This design was run with modified .lib files in place of the original ASAP7 PDK's. Gate delays, capacitances and power were changed (see the excerpt below), so these are not the results of the original ASAP7. The PDK's .lef, .gds and wire RC files are unchanged.

===== src/rtl/mem_port_arbiter.sv =====
// mem_port_arbiter: shares one unified memory port between instruction fetch
// (read-only) and the load/store unit (read/write). The LSU has fixed priority,
// but fetch is guaranteed a grant after MAX_LS_STREAK consecutive LSU grants
// while it is waiting. Each transaction is a req/ready handshake on the memory
// side, with an optional timeout that aborts a hung access and flags bus_err.
module mem_port_arbiter #(
    parameter int XLEN          = 32,
    parameter int MAX_LS_STREAK = 4,
    parameter int TIMEOUT       = 64
) (
    input  logic            clk,
    input  logic            reset,
    input  logic            if_req,
    input  logic [XLEN-1:0] if_addr,
    output logic            if_ready,
    output logic [XLEN-1:0] if_rdata,
    input  logic            ls_req,
    input  logic            ls_we,
    input  logic [XLEN-1:0] ls_addr,
    input  logic [XLEN-1:0] ls_wdata,
    input  logic [3:0]      ls_wmask,
    output logic            ls_ready,
    output logic [XLEN-1:0] ls_rdata,
    output logic            mem_valid,
    output logic            mem_we,
    output logic [XLEN-1:0] mem_addr,
    output logic [XLEN-1:0] mem_wdata,
    output logic [3:0]      mem_wmask,
    input  logic            mem_ready,
    input  logic [XLEN-1:0] mem_rdata,
    output logic            bus_err
);

    typedef enum logic [1:0] {
        IDLE    = 2'd0,
        BUSY_IF = 2'd1,
        BUSY_LS = 2'd2,
        RESP    = 2'd3
    } state_t;

    localparam int SW = $clog2(MAX_LS_STREAK + 1);
    localparam int CW = (TIMEOUT > 1) ? $clog2(TIMEOUT) : 1;
    localparam logic [SW-1:0] STREAK_MAX = SW'(MAX_LS_STREAK);
    localparam logic [CW-1:0] TCNT_LAST  = CW'((TIMEOUT > 0) ? (TIMEOUT - 1) : 0);

    state_t          state_q;
    logic [SW-1:0]   streak_q;
    logic [CW-1:0]   tcnt_q;
    logic            if_ready_q;
    logic            ls_ready_q;
    logic            bus_err_q;
    logic [XLEN-1:0] if_rdata_q;
    logic [XLEN-1:0] ls_rdata_q;
    logic            mem_valid_q;
    logic            mem_we_q;
    logic [XLEN-1:0] mem_addr_q;
    logic [XLEN-1:0] mem_wdata_q;
    logic [3:0]      mem_wmask_q;

    logic            grant_ls_d;
    logic            grant_if_d;
    logic [SW-1:0]   streak_d;
    logic            timeout_hit_d;
    logic [XLEN-1:0] resp_data_d;

    // Arbitration decision, streak bookkeeping and completion data selection.
    always_comb begin
        grant_ls_d    = ls_req && (!if_req || (streak_q < STREAK_MAX));
        grant_if_d    = !grant_ls_d && if_req;
        timeout_hit_d = (TIMEOUT != 0) && (tcnt_q == TCNT_LAST);
        // An aborted read returns zero rather than whatever is on the bus.
        if (mem_ready) begin
            resp_data_d = mem_rdata;
        end else begin
            resp_data_d = '0;
        end
        // Only LSU grants that overtake a waiting fetch count toward the streak.
        if (grant_ls_d) begin
            if (if_req && (streak_q < STREAK_MAX)) begin
                streak_d = streak_q + 1'b1;
            end else begin
                streak_d = streak_q;
            end
        end else if (grant_if_d) begin
            streak_d = '0;
        end else begin
            streak_d = streak_q;
        end
    end

    // Transaction sequencer: grant in IDLE, wait for ready/timeout in BUSY, one-cycle RESP.
    always_ff @(posedge clk) begin
        if (reset) begin
            state_q     <= IDLE;
            streak_q    <= '0;
            tcnt_q      <= '0;
            if_ready_q  <= 1'b0;
            ls_ready_q  <= 1'b0;
            bus_err_q   <= 1'b0;
            if_rdata_q  <= '0;
            ls_rdata_q  <= '0;
            mem_valid_q <= 1'b0;
            mem_we_q    <= 1'b0;
            mem_addr_q  <= '0;
            mem_wdata_q <= '0;
            mem_wmask_q <= 4'b0000;
        end else begin
            if_ready_q <= 1'b0;
            ls_ready_q <= 1'b0;
            bus_err_q  <= 1'b0;
            case (state_q)
                IDLE: begin
                    streak_q <= streak_d;
                    if (grant_ls_d) begin
                        mem_valid_q <= 1'b1;
                        mem_we_q    <= ls_we;
                        mem_addr_q  <= ls_addr;
                        mem_wdata_q <= ls_wdata;
                        mem_wmask_q <= ls_we ? ls_wmask : 4'b0000;
                        tcnt_q      <= '0;
                        state_q     <= BUSY_LS;
                    end else if (grant_if_d) begin
                        mem_valid_q <= 1'b1;
                        mem_we_q    <= 1'b0;
                        mem_addr_q  <= if_addr;
                        mem_wmask_q <= 4'b0000;
                        tcnt_q      <= '0;
                        state_q     <= BUSY_IF;
                    end
                end
                BUSY_IF, BUSY_LS: begin
                    // mem_ready takes precedence over a timeout on the same edge.
                    if (mem_ready || timeout_hit_d) begin
                        mem_valid_q <= 1'b0;
                        mem_we_q    <= 1'b0;
                        mem_wmask_q <= 4'b0000;
                        bus_err_q   <= !mem_ready;
                        state_q     <= RESP;
                        if (state_q == BUSY_IF) begin
                            if_ready_q <= 1'b1;
                            if_rdata_q <= resp_data_d;
                        end else begin
                            ls_ready_q <= 1'b1;
                            if (!mem_we_q) begin
                                ls_rdata_q <= resp_data_d;
                            end
                        end
                    end else begin
                        tcnt_q <= tcnt_q + 1'b1;
                    end
                end
                RESP: begin
                    state_q <= IDLE;
                end
                default: begin
                    state_q <= IDLE;
                end
            endcase
        end
    end

    assign if_ready  = if_ready_q;
    assign if_rdata  = if_rdata_q;
    assign ls_ready  = ls_ready_q;
    assign ls_rdata  = ls_rdata_q;
    assign mem_valid = mem_valid_q;
    assign mem_we    = mem_we_q;
    assign mem_addr  = mem_addr_q;
    assign mem_wdata = mem_wdata_q;
    assign mem_wmask = mem_wmask_q;
    assign bus_err   = bus_err_q;

endmodule


===== config.mk =====
export PLATFORM = asap7
export DESIGN_NAME = mem_port_arbiter
export DESIGN_NICKNAME = d
export VERILOG_FILES = /design/src/rtl/mem_port_arbiter.sv
export SDC_FILE = /design/constraint.sdc
export NUM_CORES = 1
export LEC_CHECK = 0
export BUFFER_PORTS_ARGS = -buffer_cell BUFx3_ASAP7_75t_R
export CAP_MARGIN = 40
export CORE_MARGIN = 1.2
export CORE_UTILIZATION = 47
export CORNER = WC
export CTS_CLUSTER_DIAMETER = 50
export DETAILED_ROUTE_END_ITERATION = 8
export PLACE_DENSITY_LB_ADDON = 0.08
export SLEW_MARGIN = 15
export SYNTH_ARGS = -nofsm -noshare
export SYNTH_HDL_FRONTEND = slang
export SYNTH_SLANG_ARGS = --single-unit
export WC_NLDM_LIB_FILES = /design/modified/asap7sc7p5t_AO_RVT_SS_nldm_211120.lib /design/modified/asap7sc7p5t_INVBUF_RVT_SS_nldm_220122.lib /design/modified/asap7sc7p5t_OA_RVT_SS_nldm_211120.lib /design/modified/asap7sc7p5t_SIMPLE_RVT_SS_nldm_211120.lib /design/modified/asap7sc7p5t_SEQ_RVT_SS_nldm_220123.lib

===== constraint.sdc =====
# times in ps, capacitances in fF
create_clock -name clk -period 610 [get_ports clk]
set_clock_uncertainty 20 [all_clocks]
set_input_delay 183 -clock clk [delete_from_list [all_inputs] [get_ports clk]]
set_output_delay 183 -clock clk [all_outputs]
set_load 1 [all_outputs]

===== asap7_excerpts/config.mk =====
# From asap7/config.mk (excerpt)
# A value set with ?= is a default, which the design's own settings replace.
export DONT_USE_CELLS          = *x1p*_ASAP7* *xp*_ASAP7*
export DONT_USE_CELLS          += SDF* ICG*
export IO_PLACER_H             ?= M4
export IO_PLACER_V             ?= M5
export PLACE_DENSITY ?= 0.60
export MIN_ROUTING_LAYER       ?= M2
export MIN_CLK_ROUTING_LAYER   ?= M4
export MAX_ROUTING_LAYER       ?= M7

===== asap7_excerpts/tech.lef =====
# From asap7/lef/asap7_tech_1x_201209.lef (excerpt)
LAYER M1
  TYPE ROUTING ;
  DIRECTION VERTICAL ;
  PITCH 0.036 ;
  WIDTH 0.018 ;
END M1
LAYER M2
  TYPE ROUTING ;
  DIRECTION HORIZONTAL ;
  WIDTH 0.018 ;
  PITCH 0.045 0.036 ;
END M2
LAYER M3
  TYPE ROUTING ;
  DIRECTION VERTICAL ;
  PITCH 0.036 ;
  WIDTH 0.018 ;
END M3
LAYER M4
  TYPE ROUTING ;
  DIRECTION HORIZONTAL ;
  PITCH 0.048 ;
  WIDTH 0.024 ;
END M4
LAYER M5
  TYPE ROUTING ;
  DIRECTION VERTICAL ;
  PITCH 0.048 ;
  WIDTH 0.024 ;
END M5
LAYER M6
  TYPE ROUTING ;
  DIRECTION HORIZONTAL ;
  PITCH 0.064 ;
  WIDTH 0.032 ;
END M6
LAYER M7
  TYPE ROUTING ;
  DIRECTION VERTICAL ;
  PITCH 0.064 ;
  WIDTH 0.032 ;
  TYPE ROUTING ;
  DIRECTION VERTICAL ;
END M7
# From asap7/lef/asap7sc7p5t_28_R_1x_220121a.lef (excerpt)
SITE asap7sc7p5t
  CLASS CORE ;
  SIZE 0.054 BY 0.270 ;
END asap7sc7p5t

===== asap7_excerpts/setRC.tcl =====
# From asap7/setRC.tcl (excerpt)
# kohm/um and fF/um, for estimates until the routed wires are extracted.
set_layer_rc -layer M2 -resistance 4.62311E-02 -capacitance 1.84542E-01
set_layer_rc -layer M3 -resistance 3.63251E-02 -capacitance 1.53955E-01
set_layer_rc -layer M4 -resistance 2.03083E-02 -capacitance 1.89434E-01
set_layer_rc -layer M5 -resistance 1.93005E-02 -capacitance 1.71593E-01
set_layer_rc -layer M6 -resistance 1.18619E-02 -capacitance 1.76146E-01
set_layer_rc -layer M7 -resistance 1.25311E-02 -capacitance 1.47030E-01
set_wire_rc -signal -resistance 3.23151E-02 -capacitance 1.73323E-01
set_wire_rc -clock -resistance 5.13971E-02 -capacitance 1.44549E-01

===== asap7_excerpts/modified/cells.lib =====
/* Modified .lib (not the original ASAP7 values) */
/* Excerpt of the modified library that the flow read. Cells: for some kinds of gate, the type with
   the most instances after synthesis (run 1). Some cells of the worst setup path after synthesis
   (run 1) are included. Delay tables are given for some arcs of that path, cut to the rows and
   columns near its slews and loads. Of an arc's conditions, only those that set its delay on the
   path are kept. The other tables are samples, cut to their first index points. Units and nominal
   conditions, the same in each file, are given once. Everything else is left out. */
/* /design/modified/asap7sc7p5t_AO_RVT_SS_nldm_211120.lib (modified) */
library (asap7sc7p5t_AO_RVT_SS_nldm_211120) {
  delay_model : table_lookup;
  capacitive_load_unit (1,ff);
  leakage_power_unit : "1pW";
  time_unit : "1ps";
  voltage_unit : "1V";
  nom_voltage : 0.63;
  lu_table_template (delay_template_7x7_x1) {
    variable_1 : input_net_transition;
    variable_2 : total_output_net_capacitance;
  }
  cell (AO21x1_ASAP7_75t_R) {
    area : 0.08748;
    leakage_power () {
      value : 797.785;
    }
    pin (Y) {
      direction : output;
      function : "(A1 * A2) + (B)";
    }
    pin (A1) {
      direction : input;
      capacitance : 0.43733;
      rise_capacitance : 0.43733;
      fall_capacitance : 0.431001;
    }
    pin (A2) {
      direction : input;
      capacitance : 0.449014;
      rise_capacitance : 0.448812;
      fall_capacitance : 0.449014;
    }
    pin (B) {
      direction : input;
      capacitance : 0.44977;
      rise_capacitance : 0.44654;
      fall_capacitance : 0.44977;
    }
  }
  cell (AO32x1_ASAP7_75t_R) {
    area : 0.11664;
    pin (Y) {
      direction : output;
      function : "(A1 * A2 * A3) + (B1 * B2)";
      timing () {
        related_pin : "B2";
        timing_sense : positive_unate;
        timing_type : combinational;
        when : "(A1 * A2 * !A3 * B1)";
        cell_fall (delay_template_7x7_x1) {
          index_1 ("20, 40");
          index_2 ("0.72, 1.44, 2.88");
          values ( \
            "67.344, 74.9336, 87.4498", \
            "76.678, 84.2321, 96.7858" \
          );
        }
      }
    }
    pin (A1) {
      direction : input;
      capacitance : 0.396931;
      rise_capacitance : 0.39449;
      fall_capacitance : 0.396931;
    }
    pin (A2) {
      direction : input;
      capacitance : 0.325426;
      rise_capacitance : 0.325426;
      fall_capacitance : 0.323146;
    }
    pin (A3) {
      direction : input;
      capacitance : 0.366481;
      rise_capacitance : 0.366481;
      fall_capacitance : 0.363234;
    }
    pin (B1) {
      direction : input;
      capacitance : 0.353083;
      rise_capacitance : 0.353083;
      fall_capacitance : 0.352883;
    }
    pin (B2) {
      direction : input;
      capacitance : 0.31713;
      rise_capacitance : 0.31713;
      fall_capacitance : 0.313568;
    }
  }
}
/* /design/modified/asap7sc7p5t_INVBUF_RVT_SS_nldm_220122.lib (modified) */
library (asap7sc7p5t_INVBUF_RVT_SS_nldm_211120) {
  lu_table_template (delay_template_7x7_x1) {
    variable_1 : input_net_transition;
    variable_2 : total_output_net_capacitance;
  }
  cell (BUFx2_ASAP7_75t_R) {
    area : 0.0729;
    leakage_power () {
      value : 1131.54;
    }
    pin (Y) {
      direction : output;
      function : "A";
    }
    pin (A) {
      direction : input;
      capacitance : 0.49637;
      rise_capacitance : 0.49637;
      fall_capacitance : 0.496248;
    }
  }
  cell (BUFx3_ASAP7_75t_R) {
    area : 0.08748;
    pin (Y) {
      direction : output;
      function : "A";
      timing () {
        related_pin : "A";
        timing_sense : positive_unate;
        timing_type : combinational;
        cell_fall (delay_template_7x7_x1) {
          index_1 ("20, 40, 80, 160");
          index_2 ("1.44, 2.88, 5.76");
          values ( \
            "36.1037, 40.1716, 46.9565", \
            "44.447, 48.484, 55.2944", \
            "57.1607, 61.5847, 68.6934", \
            "73.8348, 78.6275, 86.4184" \
          );
        }
      }
    }
    pin (A) {
      direction : input;
      capacitance : 0.575953;
      rise_capacitance : 0.575903;
      fall_capacitance : 0.575953;
    }
  }
  cell (INVx1_ASAP7_75t_R) {
    area : 0.04374;
    leakage_power () {
      value : 445.51;
    }
    pin (Y) {
      direction : output;
      function : "!A";
      timing () {
        related_pin : "A";
        timing_sense : negative_unate;
        timing_type : combinational;
        cell_rise (delay_template_7x7_x1) {
          index_1 ("5, 10");
          index_2 ("0.72, 1.44");
          values ( \
            "10.4328, 15.3545", \
            "12.2908, 17.2464" \
          );
        }
      }
    }
    pin (A) {
      direction : input;
      capacitance : 0.578766;
      rise_capacitance : 0.578766;
      fall_capacitance : 0.578112;
    }
  }
}
/* /design/modified/asap7sc7p5t_OA_RVT_SS_nldm_211120.lib (modified) */
library (asap7sc7p5t_OA_RVT_SS_nldm_211120) {
  lu_table_template (delay_template_7x7_x1) {
    variable_1 : input_net_transition;
    variable_2 : total_output_net_capacitance;
  }
  power_lut_template (power_template_7x7_x1) {
    variable_1 : input_transition_time;
    variable_2 : total_output_net_capacitance;
  }
  cell (OA211x2_ASAP7_75t_R) {
    area : 0.11664;
    leakage_power () {
      value : 1683.54;
    }
    pin (Y) {
      direction : output;
      function : "(A1 * B * C) + (A2 * B * C)";
      timing () {
        related_pin : "A2";
        timing_sense : positive_unate;
        timing_type : combinational;
        cell_fall (delay_template_7x7_x1) {
          index_1 ("20, 40");
          index_2 ("1.44, 2.88");
          values ( \
            "78.6792, 87.831", \
            "87.3745, 96.5256" \
          );
        }
      }
      internal_power () {
        related_pin : "C";
        when : "(!A1 * A2 * B)";
        rise_power (power_template_7x7_x1) {
          index_1 ("5, 10");
          index_2 ("1.44, 2.88");
          values ( \
            "0.136994, 0.140584", \
            "0.13635, 0.13995" \
          );
        }
      }
    }
    pin (A1) {
      direction : input;
      capacitance : 0.36654;
      rise_capacitance : 0.364544;
      fall_capacitance : 0.36654;
    }
    pin (A2) {
      direction : input;
      capacitance : 0.389936;
      rise_capacitance : 0.389936;
      fall_capacitance : 0.389572;
    }
    pin (B) {
      direction : input;
      capacitance : 0.295603;
      rise_capacitance : 0.295603;
      fall_capacitance : 0.291547;
    }
    pin (C) {
      direction : input;
      capacitance : 0.303876;
      rise_capacitance : 0.303876;
      fall_capacitance : 0.298298;
    }
  }
}
/* /design/modified/asap7sc7p5t_SIMPLE_RVT_SS_nldm_211120.lib (modified) */
library (asap7sc7p5t_SIMPLE_RVT_SS_nldm_211120) {
  lu_table_template (delay_template_7x7_x1) {
    variable_1 : input_net_transition;
    variable_2 : total_output_net_capacitance;
  }
  power_lut_template (power_template_7x7_x1) {
    variable_1 : input_transition_time;
    variable_2 : total_output_net_capacitance;
  }
  cell (AND2x2_ASAP7_75t_R) {
    area : 0.08748;
    leakage_power () {
      value : 1016.31;
    }
    pin (Y) {
      direction : output;
      function : "(A * B)";
      timing () {
        related_pin : "A";
        timing_sense : positive_unate;
        timing_type : combinational;
        cell_rise (delay_template_7x7_x1) {
          index_1 ("5, 10, 20");
          index_2 ("1.44, 2.88");
          values ( \
            "32.8647, 39.4544", \
            "34.5208, 41.1073", \
            "37.5632, 44.1292" \
          );
        }
      }
    }
    pin (A) {
      direction : input;
      capacitance : 0.429596;
      rise_capacitance : 0.429596;
      fall_capacitance : 0.419668;
    }
    pin (B) {
      direction : input;
      capacitance : 0.470772;
      rise_capacitance : 0.470292;
      fall_capacitance : 0.470772;
    }
  }
  cell (NAND2x1_ASAP7_75t_R) {
    area : 0.08748;
    leakage_power () {
      value : 887.313;
    }
    pin (Y) {
      direction : output;
      function : "(!A) + (!B)";
      timing () {
        related_pin : "A";
        timing_sense : negative_unate;
        timing_type : combinational;
        cell_rise (delay_template_7x7_x1) {
          index_1 ("5, 10");
          index_2 ("0.72, 1.44, 2.88");
          values ( \
            "23.5501, 31.0175, 45.6376", \
            "26.1369, 33.6684, 48.3492" \
          );
        }
      }
      internal_power () {
        related_pin : "B";
        rise_power (power_template_7x7_x1) {
          index_1 ("5, 10, 20");
          index_2 ("0.72, 1.44, 2.88");
          values ( \
            "0.170317, 0.175645, 0.17952", \
            "0.163323, 0.169993, 0.174613", \
            "0.157891, 0.161489, 0.168224" \
          );
        }
      }
    }
    pin (A) {
      direction : input;
      capacitance : 0.721421;
      rise_capacitance : 0.721421;
      fall_capacitance : 0.696088;
    }
    pin (B) {
      direction : input;
      capacitance : 0.721066;
      rise_capacitance : 0.720995;
      fall_capacitance : 0.721066;
    }
  }
  cell (NOR2x1_ASAP7_75t_R) {
    area : 0.08748;
    leakage_power () {
      value : 703.316;
    }
    pin (Y) {
      direction : output;
      function : "(!A * !B)";
      timing () {
        related_pin : "A";
        timing_sense : negative_unate;
        timing_type : combinational;
        cell_rise (delay_template_7x7_x1) {
          index_1 ("5, 10, 20");
          index_2 ("0.72, 1.44, 2.88");
          values ( \
            "14.7814, 19.7105, 29.4611", \
            "16.5114, 21.4771, 31.2678", \
            "19.5063, 24.5091, 34.3594" \
          );
        }
      }
    }
    pin (A) {
      direction : input;
      capacitance : 0.977813;
      rise_capacitance : 0.949616;
      fall_capacitance : 0.977813;
    }
    pin (B) {
      direction : input;
      capacitance : 0.99388;
      rise_capacitance : 0.99388;
      fall_capacitance : 0.992088;
    }
  }
  cell (OR3x1_ASAP7_75t_R) {
    area : 0.08748;
    leakage_power () {
      value : 528.766;
    }
    pin (Y) {
      direction : output;
      function : "(A) + (B) + (C)";
    }
    pin (A) {
      direction : input;
      capacitance : 0.560163;
      rise_capacitance : 0.560163;
      fall_capacitance : 0.559408;
    }
    pin (B) {
      direction : input;
      capacitance : 0.521121;
      rise_capacitance : 0.514395;
      fall_capacitance : 0.521121;
    }
    pin (C) {
      direction : input;
      capacitance : 0.521652;
      rise_capacitance : 0.51254;
      fall_capacitance : 0.521652;
    }
  }
  cell (OR5x1_ASAP7_75t_R) {
    area : 0.11664;
    pin (Y) {
      direction : output;
      function : "(A) + (B) + (C) + (D) + (E)";
      timing () {
        related_pin : "C";
        timing_sense : positive_unate;
        timing_type : combinational;
        cell_fall (delay_template_7x7_x1) {
          index_1 ("40, 80, 160");
          index_2 ("0.72, 1.44");
          values ( \
            "123.502, 135.408", \
            "134.423, 146.41", \
            "149.876, 162.398" \
          );
        }
      }
    }
    pin (A) {
      direction : input;
      capacitance : 0.492719;
      rise_capacitance : 0.492719;
      fall_capacitance : 0.490596;
    }
    pin (B) {
      direction : input;
      capacitance : 0.443434;
      rise_capacitance : 0.437073;
      fall_capacitance : 0.443434;
    }
    pin (C) {
      direction : input;
      capacitance : 0.441858;
      rise_capacitance : 0.433578;
      fall_capacitance : 0.441858;
    }
    pin (D) {
      direction : input;
      capacitance : 0.443163;
      rise_capacitance : 0.43341;
      fall_capacitance : 0.443163;
    }
    pin (E) {
      direction : input;
      capacitance : 0.481103;
      rise_capacitance : 0.470341;
      fall_capacitance : 0.481103;
    }
  }
  cell (XNOR2x2_ASAP7_75t_R) {
    area : 0.16038;
    leakage_power () {
      value : 2689.57;
    }
    pin (Y) {
      direction : output;
      function : "(A * B) + (!A * !B)";
      timing () {
        related_pin : "A";
        timing_sense : positive_unate;
        timing_type : combinational;
        when : "B";
        cell_rise (delay_template_7x7_x1) {
          index_1 ("5, 10, 20");
          index_2 ("1.44, 2.88");
          values ( \
            "30.2923, 35.8828", \
            "31.5495, 37.1419", \
            "34.0272, 39.6094" \
          );
        }
      }
    }
    pin (A) {
      direction : input;
      capacitance : 0.80295;
      rise_capacitance : 0.802226;
      fall_capacitance : 0.80295;
    }
    pin (B) {
      direction : input;
      capacitance : 0.764324;
      rise_capacitance : 0.764324;
      fall_capacitance : 0.688547;
    }
  }
}
/* /design/modified/asap7sc7p5t_SEQ_RVT_SS_nldm_220123.lib (modified) */
library (asap7sc7p5t_SEQ_RVT_SS_nldm_220123) {
  lu_table_template (delay_template_7x7) {
    variable_1 : input_net_transition;
    variable_2 : total_output_net_capacitance;
  }
  power_lut_template (passive_power_template_7x1) {
    variable_1 : input_transition_time;
  }
  cell (DFFHQNx1_ASAP7_75t_R) {
    area : 0.2916;
    leakage_power () {
      value : 1888.94;
    }
    pin (QN) {
      direction : output;
      function : "IQN";
      timing () {
        related_pin : "CLK";
        timing_sense : non_unate;
        timing_type : rising_edge;
        cell_fall (delay_template_7x7) {
          index_1 ("5, 10");
          index_2 ("1.44, 2.88, 5.76");
          values ( \
            "85.7492, 100.266, 121.4", \
            "87.7567, 102.288, 123.428" \
          );
        }
      }
    }
    pin (CLK) {
      direction : input;
      capacitance : 0.30818;
      rise_capacitance : 0.308131;
      fall_capacitance : 0.30818;
      internal_power () {
        when : "(!D * !QN)";
        fall_power (passive_power_template_7x1) {
          index_1 ("5, 10, 20");
          values ( \
            "0.622797, 0.619895, 0.614241" \
          );
        }
      }
    }
    pin (D) {
      direction : input;
      capacitance : 0.362061;
      rise_capacitance : 0.362061;
      fall_capacitance : 0.357873;
    }
    ff (IQN,IQNN) {
      clocked_on : "CLK";
      next_state : "!D";
    }
  }
}

The following results are with the modified .lib, not the original.
; ---- Cells and area after synthesis (run 1), for the excerpt's cell types
[synth_cell_usage]
columns = cell, n, area_um2
row1 = INVx1, 150, 6.561
row2 = DFFHQNx1, 148, 43.157
row3 = NAND2x1, 133, 11.635
row4 = BUFx2, 133, 9.696
row5 = AO21x1, 105, 9.185
row6 = OA211x2, 98, 11.431
row7 = NOR2x1, 9, 0.787
row8 = AND2x2, 5, 0.437
row9 = OR3x1, 5, 0.437
row10 = AO32x1, 3, 0.350
row11 = BUFx3, 3, 0.262
row12 = XNOR2x2, 1, 0.160
row13 = OR5x1, 1, 0.117
row14 = other types (14), 108, 12.568
row15 = total, 902, 106.784

; ---- Cell delays on the worst setup path before layout (run 1)
; No wires, ideal clock.
[synth_launch]
kind = register to register
launch_clock_arrival_ps = 0.0
[synth_path_arcs]
columns = cell, arc, edge_in_out, input_slew_ps, output_load_fF, cell_delay_ps
row1 = DFFHQNx1, CLK to QN, rise to fall, 0.0, 3.48, 102.7
row2 = OR5x1, C to Y, fall to fall, 67.2, 0.58, 128.5
row3 = BUFx3, A to Y, fall to fall, 42.2, 4.22, 52.4
row4 = OA211x2, A2 to Y, fall to fall, 26.5, 1.10, 79.3
row5 = BUFx6f, A to Y, fall to fall, 34.1, 3.07, 40.7
row6 = OR2x2, A to Y, fall to fall, 15.7, 1.32, 63.7
row7 = AO32x1, B2 to Y, fall to fall, 28.9, 0.58, 70.0
row8 = BUFx3, A to Y, fall to fall, 24.7, 0.36, 35.0
[synth_path_end]
t_arrival_ps = 572.3
t_required_ps = 580.4
slack_ps = 8.2

The following results are with the modified .lib, not the original.
==> metrics, run 1 <==
status completed; power per cell area 5280 mW/mm2; Die Area 305 um2; largest net degree at the start of global routing 55; cell-internal power 0.000553 W; hold buffers post-CTS 0; vias in the first global route 7561; die boundary height 17.5 um; Root Buffer BUFx4; Total Routing Usage GR under 10%; Inserted Clock Buffers 17; Post-Synthesis Cells approximately 900; slowest cell on the critical path OR5x1; layout cell share with drive strength beyond 1 41.3%; total core area 223 um2; Final Hold Fails 0; DR vias/cell 6.52; DP Worst Slack 22.1 ps; Seq pwr share between 50% and 60%; total chip power 0.000693 W; Initial Util 47.9%; Synth Area per Inst ~0.12 um2; Final #Nets 1223; CTS H-tree lvls 4; Data arrival, critical path 704 ps; Distinct cells, synth 27; Port Buffers 274; Buf+Inv Stages, Crit Path 0; Worst Max-Slew Pin Slew 239 ps; worst path required time 729 ps; total grt overflow 0; synthesized cell area ~110 um2; die width about 17 um; wire length per cell between 2 and 2.5 um; Sw Ratio 20.0%; Warnings, synthesis 1; number of DRC markers in iteration 0 roughly 180; gp weighted congestion 0.546; P&R area growth vs syn 22.9%; ys flop type DFFHQNx1; Psw 0.000138 W; antenna-violating nets left 0; WS Path Type flip-flop to flip-flop; Final Max Slew Viols 0; Rows 55; CTS Sinks 148; drt total wl 2.42 mm; most frequent cells in the layout 292 x BUFx3, 151 x INVx1, 148 x DFFHQNx1, 133 x NAND2x1, 103 x AO21x1; max incr delay on CP 177 ps; VDD IR max 1800 uV; Final Core Density about 60%; Setup crit start kind flip-flop; Yosys reg bits 148; max cap viols 0; CP delay by family, top simple AND/OR/NAND/NOR gates; DRC violations left 0; Clk pwr share 29.3%; Multi-input gate area 47.0 um2; hold slack 63.6 ps; Max FO, Critical Path 7; Syn Nets between 1000 and 1500; worst skew pair latency 149 ps; drt pass-1 iters 4; Top Ports ~280; vias 7882; Clock Path Buffers 2; Hold Crit Class input port to flip-flop; Crit. End Element flip-flop; post-layout worst setup margin 25.5 ps; Max-slew headroom between 20% and 30%; P_leak 1100 nW; Seq/Total Area, Yosys 40.4%; Logic pwr share 19.3%; RSZ-0062 raised after global routing no; CTS clock-pin slew for the worst setup and hold paths 26 ps; Tmin final around 580 ps; ant diodes 0; asr flop ratio synth 0%; FILL cells 1310; CTS tree done; Tcrit/Tclk final between 90% and 100%; sum of negative setup slack 0 ps; detailed placement HPWL 1.74 mm; crit path cell chain OR5x1, OA211x2, OR2x2, AO32x1; Storage cell area about 43 um2; commonest non-fill, non-tap cell in the layout BUFx3; final number of setup-violating endpoints 0; global-route wire length before repair approximately 3.8 mm; highest clock rate 1.71 GHz
power groups by stage:
stage          logic (W)  clock network, W  registers, W
2_1_floorplan  0.0000925                 0      0.000366
3_3_place_gp    0.000135                 0      0.000367
3_5_place_dp    0.000134                 0      0.000367
4_1_cts         0.000135          0.000205      0.000357
5_1_grt         0.000141          0.000214      0.000357
6_report        0.000133          0.000203      0.000357
logic make-up after synthesis:
family	after synthesis	synth area share, %
AO/OA/AOI/OAI	289	28.9
XOR/XNOR	2	0.300
buffers and inverters	287	15.6
flip-flops	148	40.4
AND/OR/NAND/NOR	176	14.8
routing by layer:
layer  vias up  track usage [%]  wire length [um]
M6           0                0                 0
M2        4043             20.9               935
M7           -                0                 0
M5           0             4.10               154
M4         159             6.14               303
M3         436             16.4              1020
M1        3244                -                 -
stage by stage:
| stage | area (um2) | cells |
|---|---|---|
| floorplan | 107 | 902 |
| global placement | 127 | 1174 |
| detailed placement | 127 | 1174 |
| CTS | 131 | 1206 |
| global route | 131 | 1208 |
| finish | 131 | 1208 |
state kept, by name, summed over array words and instances, names as in the netlist, 2 cells and up:
signal     flops
streak_q       3
tcnt_q         6
if_rdata      32
mem_wdata     32
mem_addr      32
ls_rdata      32
state_q        2
mem_wmask      4
cell usage after synthesis, drive strengths merged (3+ instances only):
cell type  number  area share [%]
AOI21          69             7.5
INV           150             6.1
AND2            5            0.41
OA21            8            0.76
OR3             5            0.41
NAND2         133              11
AND5            4            0.44
OR4             4            0.38
BUF           137             9.5
AO32            3            0.33
OR5             4            0.48
DFFHQN        148              40
OA211          98              11
AND3            5            0.41
AO21          105             8.6
OR2             3            0.25
NOR2            9            0.74
AND4            4            0.38
layout make-up:
class / count / share of cell area (%)
Multi-Input combinational cell: 467 / 35.8
Sequential cell: 148 / 32.9
Timing Repair Buffer: 301 / 20.4
Inverter: 150 / 5.01
Clock buffer: 19 / 2.71
Tap cell: 110 / 2.44
Clock inverter: 13 / 0.722
path summary, 6_finish.rpt:
check	from	end	slack, ps	cells after the start
setup / recovery	tcnt_q[0]	tcnt_q[3]	25	4
hold / removal	reset	tcnt_q[4]	64	2
setup reg to reg	tcnt_q[0]	tcnt_q[3]	25	4
hold reg to reg	tcnt_q[4]	tcnt_q[4]	79	1
timing repair:
item                       CTS  global route
setup buffers                0             2
resized for setup            0             0
setup endpoints to repair    0            22
No activity file was read; power rests on OpenSTA's default activity.
==> run 2, diff against run 1 <==
Settings changed: CORE_UTILIZATION 47 to 45.
The following results are with the modified .lib, not the original.
==> metrics, run 2 (synthesis results as in run 1) <==
cell-internal power around 0.00055 W; Initial Util 46.1%; Hold Crit Class input port to flip-flop; Clk pwr share 29.0%; worst path required time 722 ps; Port Buffers ~270; total core area 232 um2; Clock Path Buffers 2; DR vias/cell 6.59; drt pass-1 iters 4; Psw around 0.00014 W; setup bufs post-CTS 0; hold path cells 3; worst skew pair latency ~150 ps; Data arrival, critical path 708 ps; antenna-violating nets left 0; layout cell share with drive strength beyond 1 41.1%; commonest non-fill, non-tap cell in the layout BUFx3; Total Routing Usage GR 9.18%; Tcrit/Tclk final approximately 98%; worst r2r path cells 5; detailed placement HPWL 1.75 mm; wire length per cell 2.02 um; Root Buffer BUFx4; CTS H-tree lvls 4; VDD IR max ~1700 uV; Logic pwr share 19.3%; Final #Nets 1219; vias 7940; CTS tree done; highest clock rate 1.68 GHz; max cap viols 0; Top Ports 275; P_leak 1100 nW; post-layout worst setup margin around 14 ps; die boundary height 17.8 um; CTS clock-pin slew for the worst setup and hold paths 27 ps; Multi-input gate area between 40 and 50 um2; P&R area growth vs syn 22.7%; Rows 56; WS Path Type flip-flop to flip-flop; Final Max Slew Viols 0; largest net degree at the start of global routing 68; die width 17.8 um; status completed; M2 WL about 960 um; Setup crit start kind flip-flop; RSZ-0062 raised after global routing no; FILL cells 1304; Tmin final ~600 ps; global-route wire length before repair 3.83 mm; DP Worst Slack 31.9 ps; WL M4 roughly 270 um; power per cell area 5260 mW/mm2; total grt overflow 0; number of DRC markers in iteration 0 about 150; final number of setup-violating endpoints 0; Max FO, Critical Path 67; gp weighted congestion 0.553; DRC violations left 0; Inserted Clock Buffers 17; M3 routed WL 1.03 mm; sum of negative setup slack 0 ps; drt total wl 2.43 mm; Worst Max-Slew Pin Slew 258 ps; Max-slew headroom 19.3%; Crit. End Element flip-flop; ant diodes 0; Storage cell area 43.2 um2; vias in the first global route roughly 7600; Die Area 317 um2; Sw Ratio 20.1%; Final Hold Fails 0; Seq pwr share 51.7%; CTS Sinks 148; most frequent cells in the layout 286 x BUFx3, 151 x INVx1, 148 x DFFHQNx1, 133 x NAND2x1, 103 x AO21x1
[run 2: final timing paths]
check / from / endpoint / slack [ps]
setup / recovery: tcnt_q[4] / ls_rdata[7] / 14
hold / removal: mem_rdata[22] / if_rdata[22] / 66
setup reg to reg: tcnt_q[4] / ls_rdata[7] / 14
hold reg to reg: tcnt_q[4] / tcnt_q[4] / 81
[run 2: critical path, stage by stage (launching register included)]
cell      delay [ps]
DFFHQNx1          93
OR5x1            181
OAI21x1           59
BUFx8             90
AO21x1            77
AOI21x1           24
[run 2: routing by layer]
metal	vias up	share of wire, %	GRT usage [%]
M6	0	0	0
M5	0	7.4	4.65
M4	177	11	5.09
M2	4078	39	20.1
M7	-	0	0
M3	450	42	15.8
M1	3235	-	-
[run 2: final cells by class]
| type | instances | share of cell area [%] |
|---|---|---|
| inverters | 150 | 5.02 |
| flip-flops and latches | 148 | 32.9 |
| well taps | 112 | 2.49 |
| multi-input cells | 467 | 35.9 |
| clock inverters | 14 | 0.790 |
| clock buffers | 17 | 2.57 |
| repair buffers | 297 | 20.3 |
[run 2: power groups by stage]
stage | clock [W] | combinational (W) | sequential (W)
floorplan | 0 | 0.0000925 | 0.000366
global placement | 0 | 0.000134 | 0.000368
detailed placement | 0 | 0.000134 | 0.000368
CTS | 0.000202 | 0.000135 | 0.000357
global route | 0.000210 | 0.000141 | 0.000358
finish | 0.000200 | 0.000133 | 0.000357
[run 2: metrics by stage]
step | util, % | instances | hold slack (ps) | area, um2 | power [W]
floorplan | - | 902 | 74.7 | 107 | 0.000459
global placement | 54.6 | 1174 | 78.1 | 127 | 0.000502
detailed placement | 54.6 | 1174 | 79.2 | 127 | 0.000502
CTS | 56.5 | 1205 | 64.2 | 131 | 0.000694
global route | 56.5 | 1205 | 56.4 | 131 | 0.000709
finish | 56.5 | 1205 | 65.8 | 131 | 0.000690
[run 2: what timing repair did]
action	4_1_cts	5_1_grt
hold buffers	0	0
resized for setup	0	1
setup endpoints to repair	0	11
==> run 3, diff against run 2 <==
Clock period 610 ps to 520 ps, I/O delays scaled along.
The following results are with the modified .lib, not the original.
==> metrics, run 3 (synthesis results as in run 1) <==
detailed placement HPWL roughly 1.8 mm; CTS H-tree lvls 4; Buf+Inv Stages, Crit Path 1; CTS Sinks 148; hold slack 29.4 ps; WL M4 265 um; VDD IR max approximately 2000 uV; largest net degree at the start of global routing 36; P&R area growth vs syn 26.2%; crit path cell chain OR5x1, BUFx3, OA211x2, OR2x2, AO32x1; DRC violations left 0; Final Core Density 58.1%; RSZ-0062 raised after global routing yes; WS Path Type flip-flop to flip-flop; M2 WL around 960 um; wire length per cell 2.00 um; post-layout worst setup margin -32.0 ps; Inserted Clock Buffers 17; Max-slew headroom 28.5%; Final Cell Area approximately 130 um2; total grt overflow 0; highest clock rate ~1.8 GHz; P_leak 1140 nW; Tmin final 552 ps; Data arrival, critical path approximately 680 ps; DR vias/cell 6.58; vias in the first global route 7627; FILL cells 1307; worst skew pair latency between 100 and 150 ps; Port Buffers approximately 270; reg2reg setup slack -32 ps; gp weighted congestion 0.536; commonest non-fill, non-tap cell in the layout BUFx3; violated checks negative setup slack; Crit. End Element flip-flop; total chip power between 0.0008 and 0.0009 W; final number of setup-violating endpoints between 70 and 80; Die Area 317 um2; most frequent cells in the layout 305 x BUFx3, 150 x INVx1, 148 x DFFHQNx1, 132 x NAND2x1, 103 x AO21x1; status finished with violations; vias 8121; CTS tree done; hold buffers post-CTS 0; Initial Util 46.1%; ant diodes 0; M3 routed WL 1.08 mm; worst path required time about 640 ps; dpl cell area 129 um2; slowest cell on the critical path OR5x1; power per cell area 6070 mW/mm2; Root Buffer BUFx4; layout cell share with drive strength beyond 1 a little over two fifths; drt pass-1 iters 6; drt total wl about 2.5 mm; antenna-violating nets left 0; number of DRC markers in iteration 0 192; die width 17.8 um; max incr delay on CP 141 ps; CTS clock-pin slew for the worst setup and hold paths 25 ps; Setup crit start kind flip-flop; Tcrit/Tclk final 106%; total core area approximately 230 um2; max cap viols 0; Final Hold Fails 0; Max FO, Critical Path 5; Rows 56; die boundary height 17.8 um; Total Routing Usage GR 9.18%; Final Max Slew Viols 0; Worst Max-Slew Pin Slew 229 ps; Top Ports around 280; Final #Nets ~1200; global-route wire length before repair 3.81 mm; Clock Path Buffers 2; CP delay by family, top simple AND/OR/NAND/NOR gates; Hold Crit Class input port to flip-flop
==> run 3: changes by cell type in the layout (fill, tap and decap cells not counted) <==
cell     before  now
BUFx12f       0    5
BUFx2         0    2
BUFx3       286  305
BUFx4f        0    2
BUFx6f        9   14
BUFx8         1    0
INVx1       151  150
INVx2         3    4
INVx4         3    1
INVx5         2    1
NAND2x1     133  132
NAND2x2       0    1
==> run 3: power by group <==
part,total [W],internal (W),switching [W]
Clock,0.000234,0.000148,0.0000851
Combinational,0.000166,0.000101,0.0000637
Sequential,0.000418,0.000407,0.0000111
Total,0.000818,0.000657,0.000160
==> run 3: routing by layer <==
layer,share of wire [%],vias to the layer above,GRT usage (%)
M2,39,4167,20.1
M6,0,0,0
M3,44,495,16.5
M1,-,3293,-
M4,11,164,4.87
M5,6.5,2,4.00
M7,0,-,0
==> run 3: worst paths after layout <==
path,start,endpoint,cells after the start
worst min-delay path,reset,state_q[1],2
worst min register to register,streak_q[1],streak_q[1],1
worst max-delay path,tcnt_q[0],tcnt_q[3],5
worst max register to register,tcnt_q[0],tcnt_q[3],5
==> run 3: area by class of cell <==
type                    instances  area (um2)  area share, %
inverters                     150        6.58           4.88
repair buffers                326        30.3           22.5
multi-input cells             467        47.0           34.9
clock buffers                  20        3.63           2.69
flip-flops and latches        148        43.2           32.0
clock inverters                11       0.773          0.574
well taps                     112        3.27           2.42
==> run 3: per-stage QoR <==
step                      setup TNS, ps  setup slack [ps]  instances
final                              -919             -32.0       1234
after floorplan                    -929             -81.3        902
after global routing              -2027             -40.7       1234
after global placement             -322             -12.0       1197
after detailed placement           -576             -17.1       1197
after CTS                          -831             -18.0       1232
==> run 3: what timing repair did <==
item                       CTS  global route
resized for setup           10             4
setup endpoints to repair   70            79
pin swaps                    4             6
cloned                       3             1
setup buffers                1             1
